==> config.mk <==
export PLATFORM = ihp-sg13g2
export DESIGN_NAME = uart_rx
export DESIGN_NICKNAME = d
export VERILOG_FILES = /design/src/rtl/uart_rx.sv
export SDC_FILE = /design/constraint.sdc
export NUM_CORES = 1
export LEC_CHECK = 0
export BUFFER_PORTS_ARGS = -buffer_cell sg13g2_buf_4
export CAP_MARGIN = 20
export CORE_ASPECT_RATIO = 0.8
export CORE_UTILIZATION = 35
export CTS_CLUSTER_DIAMETER = 60
export CTS_CLUSTER_SIZE = 5
export DETAILED_ROUTE_END_ITERATION = 8
export GPL_TIMING_DRIVEN = 0
export HOLD_SLACK_MARGIN = 0.05
export PLACE_DENSITY = 0.6
export SLEW_MARGIN = 30
export SYNTH_ARGS = -nofsm -noshare
export SYNTH_HDL_FRONTEND = slang
export SYNTH_SLANG_ARGS = --single-unit
==> constraint.sdc <==
create_clock -name clk -period 2.4 [get_ports clk]
set_input_delay 0.24 -clock clk [delete_from_list [all_inputs] [get_ports clk]]
set_output_delay 0.24 -clock clk [all_outputs]
set_load 0.005 [all_outputs]
==> src/rtl/uart_rx.sv <==
// 8N1 UART receiver: synchronizes RX, detects a start edge, samples each bit
// at mid-period and presents the assembled byte with a sticky rdy flag.
module uart_rx #(
  parameter int BAUD_RATE = 19200,
  parameter int CLK_RATE  = 50_000_000,
  parameter int DIV_NUM   = CLK_RATE / BAUD_RATE
) (
  input  logic       clk,
  input  logic       rst_n,
  input  logic       RX,
  input  logic       clr_rdy,
  output logic [7:0] rx_data,
  output logic       rdy,
  output logic       frame_err
);

  localparam logic [11:0] HALF_LOAD = 12'(DIV_NUM / 2);
  localparam logic [11:0] BIT_LOAD  = 12'(DIV_NUM - 1);

  typedef enum logic {
    IDLE,
    RECEIVE
  } state_t;

  state_t      state, state_nxt;
  logic        rx_meta, rx_sync, rx_hist;
  logic [1:0]  warm;
  logic        armed;
  logic [11:0] baud_cnt;
  logic [3:0]  bit_cnt;
  logic [7:0]  shift;
  logic        start_det;
  logic        sample;
  logic        frame_done;

  always_ff @(posedge clk or negedge rst_n) begin
    if (!rst_n) begin
      rx_meta <= 1'b1;
      rx_sync <= 1'b1;
      rx_hist <= 1'b1;
    end else begin
      rx_meta <= RX;
      rx_sync <= rx_meta;
      rx_hist <= rx_sync;
    end
  end

  // The chain resets to 1, so a line held low across reset would look like a
  // falling edge; start detection waits until the chain holds real samples.
  always_ff @(posedge clk or negedge rst_n) begin
    if (!rst_n) begin
      warm <= '0;
    end else if (warm != 2'd3) begin
      warm <= warm + 2'd1;
    end
  end

  assign armed = (warm == 2'd3);

  always_ff @(posedge clk or negedge rst_n) begin
    if (!rst_n) begin
      state <= IDLE;
    end else begin
      state <= state_nxt;
    end
  end

  always_comb begin
    state_nxt  = state;
    start_det  = 1'b0;
    sample     = 1'b0;
    frame_done = 1'b0;
    case (state)
      IDLE: begin
        if (armed && rx_hist && !rx_sync) begin
          start_det = 1'b1;
          state_nxt = RECEIVE;
        end
      end
      RECEIVE: begin
        if (baud_cnt == '0) begin
          sample = 1'b1;
          if (bit_cnt == 4'd0 && rx_sync) begin
            state_nxt = IDLE;
          end else if (bit_cnt == 4'd9) begin
            frame_done = 1'b1;
            state_nxt  = IDLE;
          end
        end
      end
      default: state_nxt = IDLE;
    endcase
  end

  always_ff @(posedge clk or negedge rst_n) begin
    if (!rst_n) begin
      baud_cnt <= '0;
      bit_cnt  <= '0;
      shift    <= '0;
    end else if (start_det) begin
      baud_cnt <= HALF_LOAD;
      bit_cnt  <= '0;
    end else if (sample) begin
      baud_cnt <= BIT_LOAD;
      bit_cnt  <= bit_cnt + 4'd1;
      if (bit_cnt != 4'd0 && bit_cnt <= 4'd8) begin
        shift <= {rx_sync, shift[7:1]};
      end
    end else if (state == RECEIVE) begin
      baud_cnt <= baud_cnt - 12'd1;
    end
  end

  always_ff @(posedge clk or negedge rst_n) begin
    if (!rst_n) begin
      rx_data   <= '0;
      frame_err <= 1'b0;
      rdy       <= 1'b0;
    end else if (frame_done) begin
      rx_data   <= shift;
      frame_err <= ~rx_sync;
      rdy       <= 1'b1;
    end else if (clr_rdy || start_det) begin
      rdy <= 1'b0;
    end
  end

endmodule
Word level (Yosys, flattened, before mapping). Cells that the tools add are included.

Output and inout port bits: 10. Bits of input ports: 4. Word-level logic and storage cells: 53. Register bits: 40.

Order comparisons: 1. Eq/ne operators: 3. Bitwise logic cells: 3. Add/sub/neg operators: 3. Multiplexer cells: 19. Reductions and logical operators: 13.

Operator list (number): $mux 12 (3); $mux 1 (13); $logic_not 12->1 (1); $sub 12x1->12 const B (1); $mux 4 (2); $add 4x1->4 const B (1); $eq 4x4->1 const B (1); $le 4x4->1 const B (1); $logic_and 1x1->1 (4); $logic_not 4->1 (1); $reduce_bool 2->1 (2); $reduce_bool 4->1 (1); $not 1->1 (3); $reduce_and 3->1 (1); $reduce_bool 3->1 (1); $add 2x1->2 const B (1); $eq 2x2->1 const B (1); $ne 2x2->1 const B (1); $pmux 1 s2 (1); $logic_not 1->1 (1); $logic_or 1x1->1 (1).

Depth between registers and ports, before layout. Gate-level depths: netlist of run 1.

Word-level depth: 8. Depth in mapped cells: 6. Depth with buffers taken out: 4.

Least setup slack after synthesis of run 1. Ideal clock, no wire load.

Path kind: reg-to-reg. From: register baud_cnt[0]. To: register baud_cnt[11]. Data required time: 2278 ps. Setup slack: 1180 ps. Buffers on the path: 2. Cell stages (with the launch flop): 7. Clock period less this slack: 1220 ps. Library setup time: 122 ps. Arrival: 1098 ps. Cell sequence: dfrbpq_1 -> or4_1 -> buf_4 -> or4_1 -> buf_2 -> nor4_1 -> mux2_1.

Longest elaborated chain between the ends: 5. Elaborated cells on any way between the ends: 8. Classes of those cells: add/sub (1); mux (5); reduce/logical (2).

RTL lines: start: declaration (line 29) `logic [11:0] baud_cnt;`; start signal: assignment (line 110) `baud_cnt <= baud_cnt - 12'd1;`; branches (longest 5 deep; another with $sub 12x1->12).

Parallel ways; which one is timed is not known. The select of a mux whose other input is x is not followed. A chain may end at the register's enable or synchronous reset.

Worst setup path after layout of run 1.
From: register baud_cnt[0]. To: register rx_data[7].

Longest elaborated chain between the ends: 3.

RTL lines: $logic_not 12->1 (line 81) `if (baud_cnt == '0) begin`; $mux 1 (line 81); $mux 1 (line 73) `case (state)`; end signal: assignment (line 120) `rx_data <= shift;`; end: declaration (line 12) `output logic [7:0] rx_data,`.

Every way passes these cells.

==> impl_results.md, run 1 <==
- Outcome: finished clean
- CTS Hold Buffers Added: 0
- CP arrival: 1590 ps
- Switching Share: 20.0%
- Ant diodes: 0
- Leak pwr: 348 nW
- Worst setup SP type: flop
- Share of power burned in registers: 69.4%
- Unrepaired setup endpoints after global routing: no
- F_max: 673 MHz
- Slowest CP cell: dfrbpq_1
- Routed WL: 4680 µm
- Final Hold Fails: 0
- Combinational share of power: 13.1%
- Synth Register Bits: 40
- IO Port Bufs: 13
- Antenna violations before repair: 0
- Per-cell routed wire length: 25.2 µm
- Via-to-Cell Ratio: 6.35
- Routing usage on Metal4: 0%
- CP peak stage delay: 230 ps
- Final setup viols: 0
- Placed Cells: 177
- Die Height: 121 µm
- Internal power: 1.28 mW
- CTS Buffer Depth: 2
- Num ports: 14
- H-tree depth: 3
- DRT antenna net count: 0
- CP endpoint kind: flop
- Seq/Total Area, Yosys: 60.4%
- Initial DRC count: 56
- Post_cts resized: 0
- GR Layer Usage Metal3: 6.43%
- # Taps: 0
- IR drop worst, VDD: 3610 µV
- Max-fanout violation count: 0
- Worst-skew pair later-pin latency: 220 ps
- TritonCTS buffer count: 9
- P per Cell Area: 439 nW/µm²
- Routability cong.: 0.443
- Yosys cell types: 27
- Synthesized area: 3240 µm²
- Post-layout util: 40.8%
- Starting Density: 36.4%
- CP dominant cell by count: buf_4
- Pins Over Slew Limit: 0
- Fraction of layout cells with a size suffix above 1: 14.5%
- Setup TNS: 0 ps
- Metal2 usage: 10.5%
- Die W: 143 µm
- CTS tree: done
- CTS root buf: buf_4
- Grt ovf: 0
- Core ar.: 8900 µm²
- CP required: 2500 ps
- Fin nets: 192
- Row cnt: 22
- Most frequent cells in the layout: dfrbpq_1 (40), buf_4 (25), mux2_1 (22)
- Largest net degree at the start of global routing: 9
- Sink Count: 40
- Final min period: 1490 ps
- Layer with the highest usage: Metal2
- Worst-path cell chain: or4_1, buf_4, nor4_2, nand3_1, buf_4, buf_1, mux2_1
- Relative slew slack: 90.8%
- Die outline area: 17,300 µm²
- Dominant cell type by area after synthesis: dfrbpq_1
- Post-CTS Setup Inserts: 0
- Slew at the pin closest to its max-slew limit: 231 ps
- Crit path kind: reg2reg
- Net Count, Synth: 158
- Final worst-path cycle share: 61.9%
- Dominant delay contributor by cell family on the critical path: simple AND/OR/NAND/NOR gates
- MaxCap Viol Count: 0
- Top_reg_cell synth: dfrbpq_1
- HPWL Detailed: 3510 µm
- Tot GR Track Use: 4.11%
- Top-area cell type share of the netlist area: 60.4%
- Crit path buffers/inverters: 3
- Vias in the first global route: 1,251
- Synth area leaders: dfrbpq_1 (60%), mux2_1 (12%), o21ai_1 (2.8%), nor3_1 (2.5%), xnor2_1 (1.8%)
- Switching Power: 0.319 mW
- Syn_area_per_cell: 21.1 µm²
- HP Class: in2reg
- First-pass GRT wire length: 7680 µm
- Commonest non-fill, non-tap cell in the layout: dfrbpq_1
- Worst Path Max Fanout: 8
- Final Skew: 6.17 ps
- Area grow syn2layout: 12.1%
- Layout Cells excl Fill: 186
- Clk pin slew, worst setup/hold paths: 40 ps
- Cells after Synth: 154
- Synth warnings: 1
- Drt first pass iters: 4
- Power share of the clock group: 17.5%
- Via count: 1,181
- DRC errors left: 0
==> cells by family (layout without fill, tap and decap cells) <==
| logic type | count (synthesis) | after routing | share of synthesized area, % |
|---|---|---|---|
| AND/OR/NAND/NOR | 49 | 49 | 14.4 |
| buffers and inverters | 16 | 48 | 3.75 |
| multiplexers | 22 | 22 | 12.3 |
| flip-flops | 40 | 40 | 60.4 |
| AO/OA/AOI/OAI | 21 | 21 | 6.43 |
| XOR/XNOR | 6 | 6 | 2.69 |
==> final timing paths <==
check                                              from                     end  slack, ps  cells after the start
worst max-delay path            baud_cnt[0]$_DFFE_PN0P_  rx_data[7]$_DFFE_PN0P_        910                      7
worst min-delay path                                 RX       rx_meta$_DFF_PN1_        130                      2
worst max register to register  baud_cnt[0]$_DFFE_PN0P_  rx_data[7]$_DFFE_PN0P_        910                      7
worst min register to register        rx_meta$_DFF_PN1_       rx_sync$_DFF_PN1_        200                      0
max in group asynchronous                         rst_n    shift[2]$_DFFE_PN0P_       1420                      4
min in group asynchronous                         rst_n  rx_data[7]$_DFFE_PN0P_        350                      2
==> final cells by class <==
| class | count | area (µm²) |
|---|---|---|
| Inverter | 10 | 54.4 |
| Timing Repair Buffer | 23 | 261 |
| Clock buffer | 9 | 131 |
| Fill cell | 539 | 5270 |
| Multi-Input combinational cell | 98 | 1160 |
| Sequential cell | 40 | 1960 |
| Buffer | 6 | 67.1 |
==> power by group through the flow <==
| stage | logic (mW) | registers [mW] | clock network, mW |
|---|---|---|---|
| floorplan | 0.165 | 1.09 | 0 |
| global placement | 0.196 | 1.10 | 0 |
| detailed placement | 0.206 | 1.12 | 0 |
| CTS | 0.210 | 1.10 | 0.289 |
| global route | 0.235 | 1.11 | 0.312 |
| finish | 0.210 | 1.11 | 0.279 |
==> state kept, by name (all words and copies together), names as in the netlist, 2 cells and up <==
signal / flops
warm: 2
bit_cnt: 4
baud_cnt: 12
rx_data: 8
shift: 8
==> synthesized netlist by cell type (2+ instances only) <==
cell       n
dfrbpq_1  40
mux2_1    22
inv_1     10
o21ai_1   10
nor3_1     9
nor2_1     7
nor2b_1    6
a21oi_1    5
nand3_1    5
nand2_1    4
nand2b_1   4
xnor2_1    4
a22oi_1    3
buf_4      3
or2_1      3
or4_1      3
a21o_1     2
and2_1     2
buf_1      2
nor4_1     2
xor2_1     2
==> per-stage QoR <==
step | hold slack (ps) | worst slack, ps | power [mW] | cell area (µm²)
after floorplan | 184 | 1180 | 1.26 | 3240
after global placement | 187 | 1110 | 1.30 | 3430
after detailed placement | 189 | 942 | 1.32 | 3500
after CTS | 121 | 917 | 1.60 | 3630
after global routing | 106 | 808 | 1.66 | 3630
final | 134 | 914 | 1.59 | 3630
==> routing by layer <==
layer	vias up	routed length, µm
Metal5	-	0
Metal3	2	2040
Metal2	540	2630
Metal4	0	5
Metal1	639	-
Power figures use the tool's default switching activity.
==> inputs of run 2 (changes only) <==
clock period = 1.5 ns   (was 2.4 ns; I/O delays follow)
==> run 2 against run 1 <==
Critical path depth up 1; combinational power is 62% higher; non-clock buffer count increased by 2; first-iteration DRC count rose by 14%; design area up 0.80%; global-route usage is essentially flat; sequential cell count did not move; maximum frequency increased by 6.7%; final cell count rose by 1.1%; worst setup slack got worse by 810 ps; critical endpoint unchanged; largest cell class unchanged.
==> impl_results.md, run 2 (same netlist as run 1, synthesis figures left out) <==
- HP Class: in2reg
- CTS root buf: buf_4
- Commonest non-fill, non-tap cell in the layout: dfrbpq_1
- Outcome: finished clean
- RR Endpoint: rx_data[7]$_DFFE_PN0P_
- TritonCTS buffer count: 9 (unchanged)
- CTS Buffer Depth: 2 (unchanged)
- Largest net degree at the start of global routing: 9 (unchanged)
- Crit path buffers/inverters: 4 (+1)
- Leak pwr: 346 nW (-0.38%)
- Top Registers: baud_cnt x12, rx_data x8, shift x8
- Routed WL: 4700 µm (+0.43%)
- Slew at the pin closest to its max-slew limit: 231 ps (-0.746 ps)
- Setup TNS: 0 ps (unchanged)
- CP arrival: 1490 ps (-100 ps)
- P per Cell Area: 698 nW/µm² (+59%)
- Area grow syn2layout: 13.0%
- Worst-path cell chain: buf_1, buf_1, nand2b_2, nor4_2, nand3_1, buf_4, buf_1, mux2_1
- Final setup viols: 0 (unchanged)
- # Taps: 0 (unchanged)
- First-pass GRT wire length: 7670 µm (about the same)
- Final min period: 1390 ps (-93.9 ps)
- Via count: 1,192 (+0.93%)
- Die outline area: 17,300 µm² (unchanged)
- Max-fanout violation count: 0 (unchanged)
- Routability cong.: 0.443 (unchanged)
- IO Port Bufs: 13 (unchanged)
- Core ar.: 8900 µm² (unchanged)
- Die Height: 121 µm (unchanged)
- Sink Count: 40 (unchanged)
- F_max: 718 MHz (+6.7%)
- Tot GR Track Use: 4.11% (-0.0059 points)
- CP endpoint kind: flop
- Slowest CP cell: buf_1
- Vias in the first global route: 1,251 (unchanged)
- Row cnt: 22 (unchanged)
- Hold wc startpoint: clr_rdy
- Final Skew: 7.42 ps (+1.24 ps)
- Final worst-path cycle share: 92.8% (+31 points)
- CTS tree: done
- CP dominant cell by count: buf_1
- Worst flop-to-flop path startpoint: state$_DFF_PN0_
- Clk pin slew, worst setup/hold paths: 40 ps (about the same)
- Relative slew slack: 90.8% (about the same)
- H-tree depth: 3 (unchanged)
- Worst Path Max Fanout: 8 (unchanged)
- DRT antenna net count: 0 (unchanged)
- Fin nets: 194 (+1.0%)
- Via-to-Cell Ratio: 6.34 (-0.14%)
- Dominant delay contributor by cell family on the critical path: buffers and inverters
- Hold Path Depth: 3 (+1)
- Unrepaired setup endpoints after global routing: no
- Starting Density: 36.4% (unchanged)
- Worst-skew pair later-pin latency: 230 ps (about the same)
- Worst setup SP type: flop
- Antenna violations before repair: 0 (unchanged)
- Most frequent cells in the layout: dfrbpq_1 (40), buf_4 (25), mux2_1 (22)
- CP peak stage delay: 180 ps (-50 ps)
- HPWL Detailed: 3510 µm (unchanged)
- Reg2reg setup slack: 110 ps (-810 ps)
- WHS: 141 ps (+7.57 ps)
- IR drop worst, VDD: 5780 µV (+60%)
- Post-DP Area: 3500 µm² (unchanged)
- Initial DRC count: 64 (+14%)
- Final Hold Fails: 0 (unchanged)
- DRC errors left: 0 (unchanged)
- Crit path kind: reg2reg
- Grt ovf: 0 (unchanged)
- R2R depth: 8 (+1)
- Design area: 3660 µm² (+0.80%)
- Max reg flops: 12 (unchanged)
- Ant diodes: 0 (unchanged)
- CP required: 1600 ps (-900 ps)
- MaxCap Viol Count: 0 (unchanged)
- CP Launch Point: state$_DFF_PN0_
- Die W: 143 µm (unchanged)
- Worst Hold End: rdy$_DFFE_PN0P_
- Num ports: 14 (unchanged)
- Drt first pass iters: 4 (unchanged)
- Per-cell routed wire length: 25.0 µm (-0.64%)
- Largest Register: baud_cnt
- Fraction of layout cells with a size suffix above 1: 14.9% (+0.38 points)
- Pins Over Slew Limit: 0 (unchanged)
==> run 2: worst reg2reg max path, stage by stage, from the launching register on <==
cell and delay [ps]:
dfrbpq_1 170, buf_1 70, buf_1 160, nand2b_2 110, nor4_2 170, nand3_1 110, buf_4 100, buf_1 180
mux2_1 180
==> run 2: per-stage QoR <==
stage | power [mW] | setup WS (ps) | utilization (%) | instances
3_5_place_dp | 2.11 | 42.4 | 39.4 | 177
3_3_place_gp | 2.08 | 209 | 38.5 | 167
4_1_cts | 2.57 | 16.5 | 41.0 | 187
6_report | 2.56 | 108 | 41.2 | 188
2_1_floorplan | 2.02 | 280 | - | 154
5_1_grt | 2.66 | 21.8 | 41.2 | 188
==> run 2: worst max path at each step <==
stage,end,slack [ps],cells after the start
after global routing,rx_data[6]$_DFFE_PN0P_,20,8
final,rx_data[7]$_DFFE_PN0P_,110,8
after detailed placement,rx_data[6]$_DFFE_PN0P_,40,7
after floorplan,baud_cnt[11]$_DFFE_PN0P_,280,6
after CTS,rx_data[6]$_DFFE_PN0P_,20,7
after global placement,baud_cnt[11]$_DFFE_PN0P_,210,6
==> run 2: power by group <==
part,internal [mW],switching (mW),total (mW)
Clock,0.220,0.228,0.448
Sequential,1.65,0.120,1.77
Combinational,0.177,0.164,0.341
==> run 2: what timing repair did <==
| item | CTS | global route |
|---|---|---|
| hold buffers | 1 | 0 |
| hold endpoints to repair | 1 | 0 |
| resized for setup | 0 | 1 |
| setup buffers | 0 | 1 |
| setup endpoints to repair | 0 | 7 |
==> run 2: layout make-up <==
type	instances	area, µm²
Sequential cell	40	1960
Clock buffer	9	131
Buffer	6	67.1
Inverter	10	54.4
Fill cell	537	5240
Timing Repair Buffer	25	285
Multi-Input combinational cell	98	1170
==> run 2: per-layer routing <==
layer	share of wire, %	vias up	wire [µm]	GRT usage [%]
Metal5	0	-	0	0
Metal4	0.26	0	12	0
Metal3	44	6	2050	6.41
Metal2	56	544	2640	10.5
Metal1	-	642	-	-
